### config.mk
export PLATFORM = asap7
export DESIGN_NAME = mixcolumns_iter
export DESIGN_NICKNAME = d
export VERILOG_FILES = /design/src/rtl/mixcolumns_iter.sv
export SDC_FILE = /design/constraint.sdc
export NUM_CORES = 1
export LEC_CHECK = 0
export BUFFER_PORTS_ARGS = -buffer_cell BUFx2_ASAP7_75t_R
export CORE_UTILIZATION = 30
export CORNER = TC
export DETAILED_ROUTE_END_ITERATION = 6
export PLACE_DENSITY = 0.57
export SYNTH_ARGS = -nofsm -noshare
export SYNTH_HDL_FRONTEND = slang
export SYNTH_SLANG_ARGS = --single-unit
### constraint.sdc
# times in ps, capacitances in fF
create_clock -name clk -period 964 [get_ports clk]
set_clock_uncertainty 20 [all_clocks]
set_input_delay 96.4 -clock clk [delete_from_list [all_inputs] [get_ports clk]]
set_output_delay 96.4 -clock clk [all_outputs]
set_load 5 [all_outputs]
### src/rtl/mixcolumns_iter.sv
`default_nettype none
// ============================================================================
//  Module      : mixcolumns_iter
//  Description : Iterative AES MixColumns stage. Accepts one 128-bit state
//                per handshake, mixes LANES columns per clock in place and
//                presents the result on a registered output handshake.
//                A per-block bypass passes the state through unmixed for
//                the final AES round.
//  Revision    : 1.0 - initial release
// ============================================================================
module mixcolumns_iter #(
    parameter int LANES = 1
) (
    input  logic         clk,
    input  logic         rst_n,
    input  logic         in_valid,
    output logic         in_ready,
    input  logic         in_bypass,
    input  logic [127:0] state_in,
    output logic         out_valid,
    input  logic         out_ready,
    output logic [127:0] state_out,
    output logic         busy
);

    // Reject unsupported lane counts at elaboration time.
    generate
        if (!(LANES == 1 || LANES == 2 || LANES == 4)) begin : g_bad_lanes
            $error("mixcolumns_iter: LANES must be 1, 2 or 4");
        end
    endgenerate

    // Column index advance per clock, and the index of the final group.
    localparam logic [1:0] c_STEP = 2'(LANES);
    localparam logic [1:0] c_LAST = 2'(4 - LANES);

    typedef enum logic [1:0] {
        IDLE = 2'd0,
        CALC = 2'd1,
        DONE = 2'd2
    } state_t;

    state_t        r_state;
    logic [127:0]  r_work;
    logic [1:0]    r_idx;
    logic          r_in_ready;
    logic          r_out_valid;
    logic          r_busy;
    logic [127:0]  r_out;
    logic [127:0]  w_work_next;

    // GF(2^8) multiply-by-2 modulo x^8+x^4+x^3+x+1.
    function automatic logic [7:0] xt(input logic [7:0] b);
        return {b[6:0], 1'b0} ^ (b[7] ? 8'h1B : 8'h00);
    endfunction

    // One MixColumns column; row 0 is the most significant byte.
    function automatic logic [31:0] mix_col(input logic [31:0] c);
        logic [7:0] a0, a1, a2, a3;
        a0 = c[31:24];
        a1 = c[23:16];
        a2 = c[15:8];
        a3 = c[7:0];
        return {xt(a0) ^ xt(a1) ^ a1 ^ a2 ^ a3,
                a0 ^ xt(a1) ^ xt(a2) ^ a2 ^ a3,
                a0 ^ a1 ^ xt(a2) ^ xt(a3) ^ a3,
                xt(a0) ^ a0 ^ a1 ^ a2 ^ xt(a3)};
    endfunction

    // Working state with the current column group mixed in place.
    always_comb begin
        w_work_next = r_work;
        for (int l = 0; l < LANES; l++) begin
            w_work_next[127 - 32*(int'(r_idx) + l) -: 32] =
                mix_col(r_work[127 - 32*(int'(r_idx) + l) -: 32]);
        end
    end

    // Control FSM with registered handshake outputs and result register.
    always_ff @(posedge clk or negedge rst_n) begin
        if (!rst_n) begin
            r_state     <= IDLE;
            r_work      <= '0;
            r_idx       <= '0;
            r_in_ready  <= 1'b0;
            r_out_valid <= 1'b0;
            r_busy      <= 1'b0;
            r_out       <= '0;
        end else begin
            case (r_state)
                IDLE: begin
                    r_in_ready <= 1'b1;
                    if (in_valid && r_in_ready) begin
                        r_work     <= state_in;
                        r_in_ready <= 1'b0;
                        r_busy     <= 1'b1;
                        if (in_bypass) begin
                            // Final round: no mixing, result visible next cycle.
                            r_out       <= state_in;
                            r_out_valid <= 1'b1;
                            r_state     <= DONE;
                        end else begin
                            r_idx   <= '0;
                            r_state <= CALC;
                        end
                    end
                end
                CALC: begin
                    r_work <= w_work_next;
                    r_idx  <= r_idx + c_STEP;
                    if (r_idx == c_LAST) begin
                        r_out       <= w_work_next;
                        r_out_valid <= 1'b1;
                        r_state     <= DONE;
                    end
                end
                DONE: begin
                    // Input reopens only after the output handshake completes.
                    if (out_ready) begin
                        r_out_valid <= 1'b0;
                        r_in_ready  <= 1'b1;
                        r_busy      <= 1'b0;
                        r_state     <= IDLE;
                    end
                end
                default: begin
                    r_state     <= IDLE;
                    r_in_ready  <= 1'b0;
                    r_out_valid <= 1'b0;
                    r_busy      <= 1'b0;
                end
            endcase
        end
    end

    assign in_ready  = r_in_ready;
    assign out_valid = r_out_valid;
    assign state_out = r_out;
    assign busy      = r_busy;

endmodule
`default_nettype wire
# Word-level counts from Yosys, hierarchy flattened
# Cells that the tools add are included.
# word_totals
in_bits,133
regBits,263
output_inout_bits,131
word_cells,81
# op_classes
n_shift,3
mux,29
n_bitwise,21
reduce_logical,10
add_sub_neg,3
n_eq_ne,8
# ops
op,count
two-way mux 128 bit,4
one-hot mux 128 bit (2 select lines),2
variable shift 32 x 33 -> 159 bit (first input constant),1
indexed part select 159 x 8 -> 32 bit,1
indexed part select 32 x 33 -> 159 bit,1
bitwise mux 128 bit,1
bitwise XOR 8 bit,16
negator 8 -> 33 bit,1
bitwise XOR 8 x 5 -> 8 bit,4
two-way mux 5 bit,4
two-way mux 2 bit,6
!= test 2 bit (second input constant),5
one-hot mux 1 bit (3 select lines),3
AND reduction 3 bit,3
AND reduction 4 bit,2
subtractor 7 x 7 -> 8 bit (first input constant),1
two-way mux 1 bit,7
one-hot mux 2 bit (3 select lines),1
== test 2 bit (second input constant),2
one-hot mux 2 bit (2 select lines),1
AND reduction 2 bit,2
adder 2 x 1 -> 2 bit (second input constant),1
== test 2 x 1 -> 1 bit (second input constant),1
logical NOT 2 bit,1
3 further kinds,3

# Logic depth before layout (Yosys ltp)
# Gate-level depths: netlist of run 1.
# depth
depth_word,12
depth_mapped,11
ltp_nobuf,7

# Least setup slack after synthesis of run 1
# Ideal clock, no wire load.
# synth_path
kind,register to register
from,register r_idx[0]
to,register r_out[119] (netlist: state_out[119])
stages_incl_launch_ff,10
setup_time_ps,18.9
arrival_time_ps,344.3
setup_slack_ps,580.8
cell_sequence,DFFASRHQNx1 BUFx6f BUFx2 OA211x2 NOR2x1 XNOR2x2 BUFx2 OA211x2 AOI211x1 OA22x2
# synth_via
elab_chain_len,12
elab_cells_between_ends,35
# synth_lines
element,line,rtl
start: declaration,45,logic [1:0] r_idx;
start signal: assignment,110,r_idx <= r_idx + c_STEP;
subtractor 7 x 7 -> 8 bit,"74, 75",
indexed part select 159 x 8 -> 32 bit,75,mix_col(r_work[127 - 32*(int'(r_idx) + l) -: 32]);
two-way mux 5 bit,54,"return {b[6:0], 1'b0} ^ (b[7] ? 8'h1B : 8'h00);"
bitwise XOR 8 x 5 -> 8 bit,54,
bitwise XOR 8 bit (on tied branches) (4 in a row),"67, 64, 65",
indexed part select 32 x 33 -> 159 bit,74,w_work_next[127 - 32*(int'(r_idx) + l) -: 32] =
bitwise mux 128 bit,74,
two-way mux 128 bit,111,if (r_idx == c_LAST) begin
one-hot mux 128 bit (2 select lines),90,case (r_state)
end signal: assignment,99,r_out <= state_in;
end signal: assignment,112,r_out <= w_work_next;
end: declaration,49,logic [127:0] r_out;
# Several ways; a longest one is shown, not always the timed one. The select of a mux whose other input is x is not followed.
# A chain may end at the register's enable or synchronous reset.

# Worst setup path in the final report of run 1
# layout_path
from,register r_idx[0]
to,register r_out[84] (netlist: state_out[84])
# Same word-level chain as after synthesis.

==> flow_metrics.tcl, run 1 <==
set metrics [dict create \
    ctsHoldBuffers 1 \
    m3_length_mm 4.326 \
    fin_crit_sh_pct 66.70 \
    row_count 113 \
    clk_pin_slew_ps 17 \
    wl_m4_um 999 \
    hold_violations 0 \
    maxSlewViolCount 0 \
    ios 264 \
    cp_data_arrival_time_ps 683 \
    critical_path_class "flip-flop to flip-flop" \
    fmax_mhz 1555 \
    cts_tree "built" \
    die_y_um 32.70 \
    seq_area_frac_synth_pct 35.25 \
    gp_congestion 0.6163 \
    syn_to_final_growth_pct 12.91 \
    critical_path_peak_fanout 98 \
    nets 2571 \
    cp_data_required_time_ps 1005 \
    wire_per_inst_um 3.299 \
    io_buffers 263 \
    insertion_delay_ps 90 \
    yosysWarnings 1 \
    cts_made_buffers 17 \
    setup_tns_ps 0 \
    ant_nets 0 \
    core_um2 935.8 \
    synth_top_cell_by_area "DFFASRHQNx1" \
    grt_usage_pct 9.722 \
    tightestPinTransition_ps 293.1 \
    synth_cells 2031 \
    cp-start-kind "flip-flop" \
    h-tree-depth 1 \
    start_util_pct 30.22 \
    grt_pass1_wl_mm 12.92 \
    grt_max_degree 170 \
    wl_m2_mm 3.375 \
    min_period_ps 643.0 \
    post_drt_via_cell_ratio 8.339 \
    worst_setup_path_end_kind "flip-flop" \
    rsz0062_at_grt "false" \
    antenna_cells 0 \
    die_area_mm2 0.001069 \
    slew_headroom_pct 8.414 \
    grt_pass1_vias 19860 \
    hpwl_mm 6.443 \
    first_iter_violations 623 \
    cts_resized 0 \
    drc 0 \
    cts_sinks 263 \
    cts_root_buf "BUFx8" \
    cts_setup_buffers 0 \
    setup_viol 0 \
    hp-class "input port to asynchronous set/reset pin" \
    yosys-top-cells-area "DFFASRHQNx1 35%, AO21x1 8.3%, OA211x2 6.2%, AOI211x1 5.4%, AO211x2 4.9%" \
    syn_area_per_cell_um2 0.1392 \
    drive_gt1_share_pct 37.25 \
    clockBufferDepth 3 \
    ys_seq_elements 263 \
    wl_mm 9.009 \
    dr.pass1.iters 4 \
    status "finished, final reports clean" \
    die_x_um 32.70 \
    cap_violations 0 \
    ys_types 34 \
    grt_overflow 0 \
    syn_area_um2 282.8 \
    synth_top_area_share_pct 35.25 \
    vias 22780 \
]
==> metal layers <==
metal  vias up  share of wire (%)  track usage, %
M6           0                  0               0
M3        1687                 48           19.62
M4         216                 11           3.064
M2       13010                 37           22.80
M1        7857                  -               -
M5           2                3.4           1.946
M7           -                  0               0
==> state kept, by name, indices dropped and copies added, names as in the netlist <==
name       flops
r_work       128
state_out    128
r_idx          2
r_state        2
busy           1
in_ready       1
out_valid      1
==> cells by family (layout without fill, tap and decap cells) <==
family          Yosys count  after routing  synth area share, %
compound gates          923            923                40.75
simple gates            421            421                13.39
buf+inv                 372            527                7.702
flops                   263            263                35.25
xor+xnor                 51             51                2.892
other cells               1            263              0.01547
==> layout make-up <==
cell class / count / area, um^2
clock buffer: 21 / 5.672
clock inverter: 8 / 0.9477
fill: 4380 / 616.5
inverter: 210 / 9.229
multi-input combinational: 1395 / 161.3
sequential: 263 / 99.70
tap: 283 / 8.252
tie: 263 / 11.50
timing repair buffer: 288 / 22.73
==> cells in the final DEF, fill, tap and decap left out, types with 2 or more instances in the layout <==
| cell type | Yosys | routed |
|---|---|---|
| INVx1 | 209 | 208 |
| OA22x2 | 80 | 80 |
| AOI21x1 | 62 | 62 |
| NOR3x1 | 10 | 10 |
| AOI211x1 | 88 | 88 |
| NAND2x1 | 72 | 72 |
| BUFx3 | 13 | 15 |
| AO211x2 | 60 | 60 |
| OR3x1 | 48 | 48 |
| AO22x1 | 12 | 12 |
| AO21x1 | 269 | 268 |
| BUFx6f | 2 | 4 |
| BUFx10 | 0 | 5 |
| INVx3 | 1 | 5 |
| XOR2x2 | 9 | 9 |
| BUFx2 | 144 | 264 |
| BUFx16f | 0 | 14 |
| AND2x2 | 90 | 90 |
| AO32x1 | 2 | 2 |
| OAI21x1 | 3 | 3 |
| TIEHIx1 | 1 | 263 |
| AND3x1 | 53 | 53 |
| BUFx8 | 0 | 5 |
| OA21x2 | 116 | 116 |
| DFFASRHQNx1 | 263 | 263 |
| NOR2x1 | 84 | 84 |
| BUFx24 | 0 | 2 |
| XNOR2x2 | 42 | 42 |
| OA211x2 | 151 | 151 |
| OR2x2 | 43 | 43 |
| OR4x1 | 20 | 20 |
| AOI22x1 | 52 | 52 |
| AO221x1 | 26 | 26 |
==> cells in the mapped netlist (all sizes together) <==
master and instances:
AO21 269, DFFASRHQN 263, INV 210, BUF 162, OA211 151, OA21 116, AND2 90, AOI211 88
NOR2 84, OA22 80, NAND2 72, AOI21 62, AO211 60, AND3 53, AOI22 52, OR3 48
OR2 43, XNOR2 42, AO221 26, OR4 20, AO22 12, NOR3 10, XOR2 9, OAI21 3
AO32 2, AND4 1, AO31 1, AOI221 1, TIEHI 1
==> final timing paths <==
kind | cells after the start | from | end | slack (ps)
worst max register to register | 7 | r_idx[0] | state_out[84] | 321
worst max-delay path | 7 | r_idx[0] | state_out[84] | 321
worst min register to register | 1 | state_out[58] | state_out[58] | 37
max in group asynchronous | 4 | rst_n | r_work[64] | 684
worst min-delay path | 2 | rst_n | state_out[121] | 11
min in group clk | 3 | state_in[58] | state_out[58] | 14
==> metrics by stage <==
stage | cells | hold slack [ps] | utilization [%] | setup WS (ps) | instance area, um^2
2_1_floorplan | 2293 | 35.24 | - | 580.8 | 294.3
3_3_place_gp | 2699 | 37.71 | 33.32 | 362.4 | 311.8
3_5_place_dp | 2699 | 37.70 | 33.32 | 353.9 | 311.8
4_1_cts | 2729 | 9.885 | 34.03 | 343.7 | 318.5
5_1_grt | 2731 | 9.042 | 34.12 | 316.1 | 319.3
6_report | 2731 | 10.61 | 34.12 | 321.0 | 319.3
==> worst max-delay path: stages, from the launching register on <==
cell,delay (ps)
DFFASRHQNx1,59
BUFx6f,60
OR2x2,101
OA211x2,58
NOR2x1,88
BUFx10,75
OA211x2,71
AOI21x1,14
Power of run 1 is not shown: default switching activity piles up to over one toggle a cycle in this logic, so the estimate is an artifact.
==> run 2, diff against run 1 <==
clock period = 603 ps   (was 964 ps; I/O delays follow)
==> run 2 against run 1 <==
Routed wire length grew 2.1%. The flow now finishes with violations (max-slew violations). Global-route usage grew 0.17 points. Utilization grew 1.2 points. Hold slack lost 7.6 ps. Via count grew 3.9%. Register-to-register slack lost 230 ps. Count of clock-buffer cells in the layout grew 3.
==> flow_metrics.tcl, run 2 (synthesized netlist as in run 1, its figures left out) <==
set metrics [dict create \
    r2r-start "r_state[1]" \
    critical_path_peak_fanout 37 \
    rsz0062_at_grt "false" \
    cap_violations 0 \
    rr_worst_depth 6 \
    cp_slowest_cell "OR2x2" \
    violations "max-slew violations" \
    die_x_um 32.70 \
    wl_mm 9.202 \
    drc 0 \
    start_util_pct 30.22 \
    core_um2 935.8 \
    insertion_delay_ps 92 \
    clockBufferDepth 3 \
    die_area_mm2 0.001069 \
    cp_data_arrival_time_ps 557 \
    place_inst 2710 \
    pre_cts_ws_ps 116.8 \
    layout_common_cells "391 x BUFx2, 268 x AO21x1, 263 x DFFASRHQNx1, 263 x TIEHIx1, 208 x INVx1" \
    setup_tns_ps 0 \
    final_common_cell "BUFx2" \
    grt_overflow 0 \
    drive_gt1_share_pct 40.69 \
    fillers 4501 \
    grt_usage_pct 9.890 \
    cts_root_buf "BUFx8" \
    tightestPinTransition_ps 469.1 \
    grt_max_degree 121 \
    row_count 113 \
    hold_start "state_in[56]" \
    rr_endpoint "state_out[22]" \
    first_iter_violations 650 \
    wire_per_inst_um 3.203 \
    min_period_ps 510.2 \
    cts_made_buffers 18 \
    ant_nets 0 \
    cp_data_required_time_ps 650 \
    cpPeakStageDelay_ps 91 \
    gp_congestion 0.6313 \
    nets 2711 \
    ios 264 \
    fin_cells 2873 \
    io_buffers 263 \
    vias 23660 \
    grt_pass1_vias 20440 \
    fmax_mhz 1960 \
    dr.pass1.iters 4 \
    holdPathEnd "state_out[56]" \
    worst_slack_ps 92.81 \
    fin_crit_sh_pct 84.61 \
    cts_tree "built" \
    die_y_um 32.70 \
    antenna_cells 0 \
    ff2ff_setup_slack_ps 93 \
    setup_viol 0 \
    worst_setup_path_end_kind "flip-flop" \
    critical_path_class "flip-flop to flip-flop" \
    cp-start-kind "flip-flop" \
    multi_input_area_um2 161.3 \
    syn_to_final_growth_pct 16.92 \
    hp-class "input port to flip-flop" \
    grt_pass1_wl_mm 13.12 \
    hold_violations 0 \
    cts_sinks 263 \
    status "complete, but fails checks" \
    h-tree-depth 1 \
    post_drt_via_cell_ratio 8.237 \
    clk_pin_slew_ps 17 \
    hpwl_mm 6.683 \
    min_path_cells 5 \
    ff_latch_area_um2 99.70 \
    maxSlewViolCount 74 \
    path_cells "INVx1, AO21x2, OR2x2, BUFx6f, AO21x1, OA22x2" \
    slew_headroom_pct -46.58 \
]
[run 2: cell types whose count changed in the layout (fill, tap and decap cells not counted), sizes merged]
| cell | delta |
|---|---|
| BUF | +142 |
| INV | -1 |
| CKINVDC | +1 |
[run 2: per-stage QoR]
stage | area (um^2) | hold slack, ps | util, %
2_1_floorplan | 294.3 | 19.14 | -
3_3_place_gp | 312.9 | 37.42 | 33.44
3_5_place_dp | 312.9 | 37.47 | 33.44
4_1_cts | 330.2 | 0.7292 | 35.28
5_1_grt | 330.7 | 0.4278 | 35.33
6_report | 330.7 | 2.998 | 35.33
[run 2: per-layer routing]
metal	part of all wire (%)	track usage, %	wire length (um)	up-vias
M5	2.8	1.671	256	2
M3	49	20.30	4511	1809
M1	-	-	-	8139
M2	37	23.49	3426	13510
M4	11	2.674	1006	199
M7	0.011	0	1	-
M6	0	0	0	2
[run 2: repair_timing]
action                    CTS  global route
hold buffers              129             1
hold endpoints to repair  284             1
setup buffers               0             0
[run 2: how the worst max path moves through the flow]
stage / depth (start not counted) / slack (ps) / to / start
floorplan: 9 / 220 / state_out[119] / r_idx[0]
global placement: 6 / 122 / state_out[22] / r_state[1]
detailed placement: 6 / 117 / state_out[22] / r_state[1]
CTS: 6 / 112 / state_out[22] / r_state[1]
global route: 6 / 86 / state_out[86] / r_state[1]
finish: 6 / 93 / state_out[22] / r_state[1]
[run 2: layout make-up]
| cell class | instances | share of cell area [%] |
|---|---|---|
| repair buffers | 427 | 9.961 |
| clock buffers | 24 | 2.002 |
| multi-input cells | 1395 | 48.78 |
| clock inverters | 8 | 0.3395 |
| well taps | 283 | 2.496 |
| tie cells | 263 | 3.479 |
| inverters | 210 | 2.791 |
| flip-flops and latches | 263 | 30.15 |
[run 2: critical path: cells and delay by family, from the launching register on]
family          cells  cell delay, ps
compound gates      3             143
simple gates        1              91
buf+inv             2              89
flops               1              86
Power of run 2 is left out for the same reason.
